## src/rtl/tinymem_arbiter_pkg.sv

```systemverilog
// -----------------------------------------------------------------------------
// tinymem_arbiter_pkg
// Shared types for the two-requester memory arbiter:
//   arb_state_t - arbiter FSM state (idle / downstream request / wait response)
//   mem_req_t   - one memory request (address, write flag, data, strobes)
//   pick_m1     - 2-way round-robin pick between fetch (m0) and data (m1)
// -----------------------------------------------------------------------------
package tinymem_arbiter_pkg;

    localparam int MEM_ADDR_W = 32;
    localparam int MEM_DATA_W = 32;

    typedef enum logic [1:0] {
        ARB_IDLE = 2'd0,
        ARB_REQ  = 2'd1,
        ARB_RESP = 2'd2
    } arb_state_t;

    typedef struct packed {
        logic [MEM_ADDR_W-1:0]   addr;
        logic                    wr;
        logic [MEM_DATA_W-1:0]   wdata;
        logic [MEM_DATA_W/8-1:0] wstrb;
    } mem_req_t;

    // m1 wins when it is the only requester, or on a tie when m0 had the
    // previous grant (last == 0). Otherwise m0 wins.
    function automatic logic pick_m1(input logic v0, input logic v1, input logic last);
        return v1 & (~v0 | ~last);
    endfunction

endpackage

```

## src/rtl/tinymem_arbiter_if.sv

```systemverilog
// -----------------------------------------------------------------------------
// tinymem_arbiter_if
// Simple valid/ready request bus with a single-pulse response.
// Used for both requester ports (arbiter is the slave) and the downstream
// memory port (arbiter is the master).
//   valid/addr/wr/wdata/wstrb : request, driven by the master
//   ready                     : request accepted this cycle, driven by the slave
//   rvalid/rdata/err          : response pulse, read data, timeout error
// -----------------------------------------------------------------------------
interface tinymem_arbiter_if
    import tinymem_arbiter_pkg::*;
#(
    parameter int ADDR_W = MEM_ADDR_W,
    parameter int DATA_W = MEM_DATA_W
);

    logic              valid;
    logic [ADDR_W-1:0] addr;
    logic              wr;
    logic [DATA_W-1:0] wdata;
    logic [DATA_W/8-1:0] wstrb;
    logic              ready;
    logic              rvalid;
    logic [DATA_W-1:0] rdata;
    logic              err;

    modport master (
        output valid, addr, wr, wdata, wstrb,
        input  ready, rvalid, rdata, err
    );

    modport slave (
        input  valid, addr, wr, wdata, wstrb,
        output ready, rvalid, rdata, err
    );

endinterface

```

## src/rtl/tinymem_arbiter.sv

```systemverilog
// -----------------------------------------------------------------------------
// tinymem_arbiter
// Shares one downstream memory port between instruction fetch (m0) and data
// access (m1). Round-robin on ties, one transaction in flight at a time,
// response routed back to the granted requester, and a watchdog that
// completes a stuck transaction with err=1.
// Ports:
//   clk_i    - clock
//   reset_i  - asynchronous active-low reset
//   m0, m1   - requester ports (slave side of tinymem_arbiter_if)
//   s        - downstream memory port (master side of tinymem_arbiter_if)
// Parameters:
//   ADDR_W, DATA_W - bus widths (must match the package request struct)
//   TIMEOUT        - cycles allowed in REQ+RESP before error completion,
//                    0 disables the watchdog
// -----------------------------------------------------------------------------
module tinymem_arbiter
    import tinymem_arbiter_pkg::*;
#(
    parameter int ADDR_W  = MEM_ADDR_W,
    parameter int DATA_W  = MEM_DATA_W,
    parameter int TIMEOUT = 256
) (
    input  logic               clk_i,
    input  logic               reset_i,
    tinymem_arbiter_if.slave   m0,
    tinymem_arbiter_if.slave   m1,
    tinymem_arbiter_if.master  s
);

    // The latched request is held in the package struct, so the bus widths
    // must agree with it.
    if (ADDR_W != MEM_ADDR_W || DATA_W != MEM_DATA_W) begin : g_width_check
        $error("tinymem_arbiter: ADDR_W/DATA_W must match tinymem_arbiter_pkg");
    end

    localparam int CNT_W = (TIMEOUT > 0) ? $clog2(TIMEOUT + 1) : 1;
    localparam logic [CNT_W-1:0] CNT_LAST = CNT_W'((TIMEOUT > 0) ? TIMEOUT - 1 : 0);

    arb_state_t       state_q;
    logic             grant_q;   // 0 = m0, 1 = m1 owns the in-flight transaction
    logic             last_q;    // previous grant, drives the tie-break
    logic [CNT_W-1:0] wait_cnt;
    mem_req_t         req_q;

    mem_req_t m0_req;
    mem_req_t m1_req;
    logic     sel_m1;
    logic     capture;
    logic     done_ok;
    logic     timeout;
    logic     finish;

    assign m0_req = '{addr: m0.addr, wr: m0.wr, wdata: m0.wdata, wstrb: m0.wstrb};
    assign m1_req = '{addr: m1.addr, wr: m1.wr, wdata: m1.wdata, wstrb: m1.wstrb};

    assign sel_m1 = pick_m1(m0.valid, m1.valid, last_q);

    // Gated with reset_i so ready stays low while reset is held even though
    // the state register already reads IDLE.
    assign capture = reset_i && (state_q == ARB_IDLE) && (m0.valid || m1.valid);

    assign done_ok = (state_q == ARB_RESP) && s.rvalid;

    // A response arriving in the last allowed cycle wins over the timeout.
    assign timeout = (TIMEOUT > 0) && (state_q != ARB_IDLE) &&
                     (wait_cnt == CNT_LAST) && !done_ok;

    assign finish = done_ok || timeout;

    // NOTE: sequential state uses non-blocking assignments only, so every
    // register samples the pre-edge values of the others.
    always_ff @(posedge clk_i or negedge reset_i) begin
        if (!reset_i) begin
            state_q  <= ARB_IDLE;
            grant_q  <= 1'b0;
            last_q   <= 1'b1;
            wait_cnt <= '0;
            // NOTE: the latched request drives the downstream outputs
            // directly, so it is reset to keep them at zero out of reset.
            req_q    <= '0;
        end else begin
            case (state_q)
                ARB_IDLE: begin
                    if (capture) begin
                        req_q    <= sel_m1 ? m1_req : m0_req;
                        grant_q  <= sel_m1;
                        last_q   <= sel_m1;
                        wait_cnt <= '0;
                        state_q  <= ARB_REQ;
                    end
                end
                ARB_REQ: begin
                    if (TIMEOUT > 0) wait_cnt <= wait_cnt + CNT_W'(1);
                    if (timeout)      state_q <= ARB_IDLE;
                    else if (s.ready) state_q <= ARB_RESP;
                end
                ARB_RESP: begin
                    if (TIMEOUT > 0) wait_cnt <= wait_cnt + CNT_W'(1);
                    if (finish) state_q <= ARB_IDLE;
                end
                default: state_q <= ARB_IDLE;
            endcase
        end
    end

    // Downstream request: withdrawn in the cycle the watchdog fires.
    assign s.valid = (state_q == ARB_REQ) && !timeout;
    assign s.addr  = req_q.addr;
    assign s.wr    = req_q.wr;
    assign s.wdata = req_q.wdata;
    assign s.wstrb = req_q.wstrb;

    // Requester side: ready only to the granted port, response only to the
    // port that owns the transaction, data/err qualified by the response.
    assign m0.ready  = capture && !sel_m1;
    assign m1.ready  = capture &&  sel_m1;

    assign m0.rvalid = finish && !grant_q;
    assign m1.rvalid = finish &&  grant_q;

    assign m0.rdata  = (done_ok && !grant_q) ? s.rdata : '0;
    assign m1.rdata  = (done_ok &&  grant_q) ? s.rdata : '0;

    assign m0.err    = timeout && !grant_q;
    assign m1.err    = timeout &&  grant_q;

endmodule

```

## src/flat_wrapper.sv

```systemverilog
// flat-port wrapper written by rule: the top's interface ports become plain ports
module tinymem_arbiter_flat import tinymem_arbiter_pkg::*;
#(
    parameter int ADDR_W  = MEM_ADDR_W,
    parameter int DATA_W  = MEM_DATA_W,
    parameter int TIMEOUT = 256
)
  (clk_i, reset_i, m0_valid, m0_addr, m0_wr, m0_wdata, m0_wstrb, m0_ready, m0_rvalid, m0_rdata, m0_err, m1_valid, m1_addr, m1_wr, m1_wdata, m1_wstrb, m1_ready, m1_rvalid, m1_rdata, m1_err, s_valid, s_addr, s_wr, s_wdata, s_wstrb, s_ready, s_rvalid, s_rdata, s_err);
  tinymem_arbiter_if #(.ADDR_W(ADDR_W), .DATA_W(DATA_W)) m0_i ();
  tinymem_arbiter_if #(.ADDR_W(ADDR_W), .DATA_W(DATA_W)) m1_i ();
  tinymem_arbiter_if #(.ADDR_W(ADDR_W), .DATA_W(DATA_W)) s_i ();
  input  logic clk_i;
  input  logic reset_i;
  input wire logic [$bits(m0_i.valid)-1:0] m0_valid;
  input wire logic [$bits(m0_i.addr)-1:0] m0_addr;
  input wire logic [$bits(m0_i.wr)-1:0] m0_wr;
  input wire logic [$bits(m0_i.wdata)-1:0] m0_wdata;
  input wire logic [$bits(m0_i.wstrb)-1:0] m0_wstrb;
  output wire logic [$bits(m0_i.ready)-1:0] m0_ready;
  output wire logic [$bits(m0_i.rvalid)-1:0] m0_rvalid;
  output wire logic [$bits(m0_i.rdata)-1:0] m0_rdata;
  output wire logic [$bits(m0_i.err)-1:0] m0_err;
  input wire logic [$bits(m1_i.valid)-1:0] m1_valid;
  input wire logic [$bits(m1_i.addr)-1:0] m1_addr;
  input wire logic [$bits(m1_i.wr)-1:0] m1_wr;
  input wire logic [$bits(m1_i.wdata)-1:0] m1_wdata;
  input wire logic [$bits(m1_i.wstrb)-1:0] m1_wstrb;
  output wire logic [$bits(m1_i.ready)-1:0] m1_ready;
  output wire logic [$bits(m1_i.rvalid)-1:0] m1_rvalid;
  output wire logic [$bits(m1_i.rdata)-1:0] m1_rdata;
  output wire logic [$bits(m1_i.err)-1:0] m1_err;
  output wire logic [$bits(s_i.valid)-1:0] s_valid;
  output wire logic [$bits(s_i.addr)-1:0] s_addr;
  output wire logic [$bits(s_i.wr)-1:0] s_wr;
  output wire logic [$bits(s_i.wdata)-1:0] s_wdata;
  output wire logic [$bits(s_i.wstrb)-1:0] s_wstrb;
  input wire logic [$bits(s_i.ready)-1:0] s_ready;
  input wire logic [$bits(s_i.rvalid)-1:0] s_rvalid;
  input wire logic [$bits(s_i.rdata)-1:0] s_rdata;
  input wire logic [$bits(s_i.err)-1:0] s_err;
  assign m0_i.valid = m0_valid;
  assign m0_i.addr = m0_addr;
  assign m0_i.wr = m0_wr;
  assign m0_i.wdata = m0_wdata;
  assign m0_i.wstrb = m0_wstrb;
  assign m0_ready = m0_i.ready;
  assign m0_rvalid = m0_i.rvalid;
  assign m0_rdata = m0_i.rdata;
  assign m0_err = m0_i.err;
  assign m1_i.valid = m1_valid;
  assign m1_i.addr = m1_addr;
  assign m1_i.wr = m1_wr;
  assign m1_i.wdata = m1_wdata;
  assign m1_i.wstrb = m1_wstrb;
  assign m1_ready = m1_i.ready;
  assign m1_rvalid = m1_i.rvalid;
  assign m1_rdata = m1_i.rdata;
  assign m1_err = m1_i.err;
  assign s_valid = s_i.valid;
  assign s_addr = s_i.addr;
  assign s_wr = s_i.wr;
  assign s_wdata = s_i.wdata;
  assign s_wstrb = s_i.wstrb;
  assign s_i.ready = s_ready;
  assign s_i.rvalid = s_rvalid;
  assign s_i.rdata = s_rdata;
  assign s_i.err = s_err;
  tinymem_arbiter #(.ADDR_W(ADDR_W), .DATA_W(DATA_W), .TIMEOUT(TIMEOUT)) u_core (.clk_i(clk_i), .reset_i(reset_i), .m0(m0_i), .m1(m1_i), .s(s_i));
endmodule
```

## config.mk

```make
export PLATFORM = asap7
export DESIGN_NAME = tinymem_arbiter_flat
export DESIGN_NICKNAME = d
export VERILOG_FILES = /design/src/rtl/tinymem_arbiter_pkg.sv /design/src/rtl/tinymem_arbiter_if.sv /design/src/rtl/tinymem_arbiter.sv /design/src/flat_wrapper.sv
export SDC_FILE = /design/constraint.sdc
export NUM_CORES = 1
export LEC_CHECK = 0
export ABC_AREA = 1
export BUFFER_PORTS_ARGS = -buffer_cell BUFx2_ASAP7_75t_R
export CAP_MARGIN = 20
export CORE_UTILIZATION = 36
export CORNER = TC
export DETAILED_ROUTE_END_ITERATION = 8
export HOLD_SLACK_MARGIN = 5.0
export MAX_ROUTING_LAYER = M5
export PLACE_DENSITY = 0.76
export SLEW_MARGIN = 10
export SYNTH_ARGS = -nofsm -noshare
export SYNTH_HDL_FRONTEND = slang
export SYNTH_SLANG_ARGS = --single-unit
```

## constraint.sdc

```tcl
# times in ps, capacitances in fF
create_clock -name clk_i -period 677 [get_ports clk_i]
set_clock_uncertainty 20 [all_clocks]
set_input_delay 33.85 -clock clk_i [delete_from_list [all_inputs] [get_ports clk_i]]
set_output_delay 33.85 -clock clk_i [all_outputs]
set_load 2 [all_outputs]
```

==> impl_metrics.ini <==
[finish]
layout-drive-gt1-share_pct = 49.2
fill_cells = 998
nets = 1482
areaGrowthSynthToFinish_pct = 67.4
n_antenna_cell = 0

[place]
routabilityCongestion = 0.606
port_buffers = 315
dpl.hpwl_um = 1620

[cts]
clk_latency_ps = 66
postCtsSetupBuffers = 0
clock_path_buffers = 2
root_buffer = BUFx4
cts_tree = built
ctsResizeCount = 0
cts_inserted_buffers = 9
cts.sinks = 82
clkTransAtPathRegs_ps = 30
cts_htree_levels = 3

[route]
via_count = 8266
drt_iter0_markers = 206
drc = 0
first_pass_iters = 4
drt-wirelength-per-cell_um = 1.77
vias_per_cell = 5.84
wl_um = 2510
ant_nets = 0

[setup_path]
crit_slowest_cell = DFFASRHQNx1
crit_required_ps = 623
crit_path_start_kind = register
r2r_slack_ps = 237
crit_chain = NAND2x1 > NOR2x2 > BUFx10 > BUFx24 > NAND2x2 > INVx1 > BUFx2
crit_arrival_ps = 474
critPathMaxFanout = 92
endpoint_kind = primary output
critPathMaxStageDelay_ps = 83
critPathKind = reg -> out

[outcome]
status = finished, final reports clean

[sta]
finalCritPeriodShare_pct = 78.0
rsz0062_at_grt = false
worst_pin_slew_ps = 287
setup_viol_count_final = 0
post-route-min-period_ps = 528
final_max_slew_viol_count = 0
fmax_mhz = 1890
hold_violations = 0
whs_ps = 13.9
relSlewSlack_pct = 10.2
tns_ps = 0

[synth]
avgSynthCellArea_um2 = 0.118
yosysSeqAreaShare_pct = 41.3
synth-seq-cells = 82
synth_area_um2 = 75.3
synth_cell_types = 20
synthFlopType = DFFASRHQNx1
synth_most_common_cell = NOR2x1
synth_top_area_share_pct = 41.3
synthTopCellsByArea = DFFASRHQNx1, NOR2x1, AND3x1, OR3x1, INVx1
async_flop_share_pct = 100
synth_common_cells = NOR2x1, AND3x1, INVx1, DFFASRHQNx1, OR3x1
netlist_instances = 639
synth_warnings = 1
yosys.area.top_type = DFFASRHQNx1

[global_route]
gr-total-overflow = 0
grt_max_degree = 183
grt_pass1_vias = 7664
grt_pass1_wl_um = 3600
track_usage_pct = 13.6

[floorplan]
die-height_um = 16.5
ioPinCount = 317
initial_core_util_pct = 36.5
die_x_um = 16.5
core_um2 = 206
dieArea_um2 = 271
rows = 53

[worst_hold_path]
min_path_type = in -> async

[pwr]
combPwrFrac_pct = 56.1
sw_frac_of_total_pct = 39.9
p_leak_uw = 0.0976
clockPowerShare_pct = 11.0
switchingPower_uw = 335
seqPwrFrac_pct = 32.8
intPower_uw = 504
power_density_nw_per_um2 = 6650
peakVddDrop_uv = 2190

[flow_run]
max-cap-violations = 0
-- final cells by class --
class	instances	area (um2)	area share, %
repair buffers	615	45.4	36.0
tie cells	82	3.59	2.84
clock inverters	6	0.802	0.636
clock buffers	10	1.12	0.890
flip-flops and latches	82	31.1	24.6
multi-input cells	395	35.8	28.4
inverters	120	5.25	4.16
well taps	106	3.09	2.45
-- power groups by stage --
stage	Sequential, uW	Clock, uW	Combinational [uW]
CTS	274	93.7	454
floorplan	272	0	266
global placement	277	0	369
finish	275	92.3	471
detailed placement	278	0	371
global route	279	97.8	493
-- kinds of logic after synthesis --
family                 synth area share [%]
AND/OR/NAND/NOR                        42.6
AO/OA/AOI/OAI                          4.90
buffers and inverters                  11.2
flip-flops                             41.3
other                                0.0580
-- repair_timing --
| action | 4_1_cts | 5_1_grt |
|---|---|---|
| hold buffers | 225 | 69 |
| endpoints found under the setup margin | 0 | 0 |
| hold endpoints to repair | 99 | 67 |
-- metal layers --
layer	vias to the layer above	global-route usage [%]	wire (um)
M1	3242	-	-
M2	4136	20.5	766
M3	722	21.0	1210
M4	166	4.64	375
M5	0	5.23	158
M6	0	-	0
M7	-	-	0
-- final timing paths --
| kind | from | end | cells past startpoint |
|---|---|---|---|
| worst max-delay path | u_core.state_q[1] | m0_ready | 7 |
| min in group clk_i | m0_valid | u_core.state_q[1] | 5 |
| worst max register to register | u_core.state_q[1] | u_core.s.wdata[23] | 7 |
| worst min register to register | u_core.last_q | u_core.last_q | 2 |
| max in group asynchronous | reset_i | u_core.last_q | 4 |
| worst min-delay path | reset_i | u_core.s.addr[28] | 4 |
-- registers in the layout, summed over array words and instances (netlist names) --
register         flops
u_core.s.wstrb       4
u_core.s.wdata      32
u_core.last_q        1
u_core.s.addr       32
u_core.grant_q       1
u_core.s.wr          1
u_core.state_q       2
u_core.wait_cnt      9
-- worst max-delay path: cells and delay by family (launching register included) --
family        cells  cell delay, ps
flops             1              83
buf+inv           4             156
simple gates      3             121
-- per-stage QoR --
| step | util (%) | std cells | area [um2] | power [uW] | setup slack (ps) |
|---|---|---|---|---|---|
| 6_report | 61.1 | 1416 | 126 | 839 | 149 |
| 5_1_grt | 61.1 | 1416 | 126 | 869 | 133 |
| 4_1_cts | 58.5 | 1346 | 121 | 823 | 198 |
| 3_5_place_dp | 49.6 | 1105 | 102 | 649 | 250 |
| 3_3_place_gp | 49.6 | 1105 | 102 | 646 | 249 |
| 2_1_floorplan | - | 720 | 78.9 | 538 | 385 |
-- cell usage in the layout, fill, tap and decap left out --
| cell type | n |
|---|---|
| AO31x2 | 1 |
| OR3x1 | 65 |
| AND2x2 | 4 |
| OA21x2 | 6 |
| OAI21x1 | 8 |
| INVx6 | 2 |
| NAND2x1 | 16 |
| DFFASRHQNx1 | 82 |
| BUFx2 | 608 |
| AND3x1 | 130 |
| AO21x1 | 4 |
| TIEHIx1 | 82 |
| NAND2x2 | 1 |
| NOR3x1 | 1 |
| CKINVDCx6p67 | 1 |
| INVx1 | 120 |
| AO22x1 | 1 |
| BUFx10 | 2 |
| BUFx3 | 5 |
| AOI21x1 | 6 |
| BUFx4 | 9 |
| AOI22x1 | 5 |
| NOR2x2 | 2 |
| INVx3 | 3 |
| BUFx24 | 1 |
| NOR2x1 | 145 |
Power figures use the tool's default switching activity.
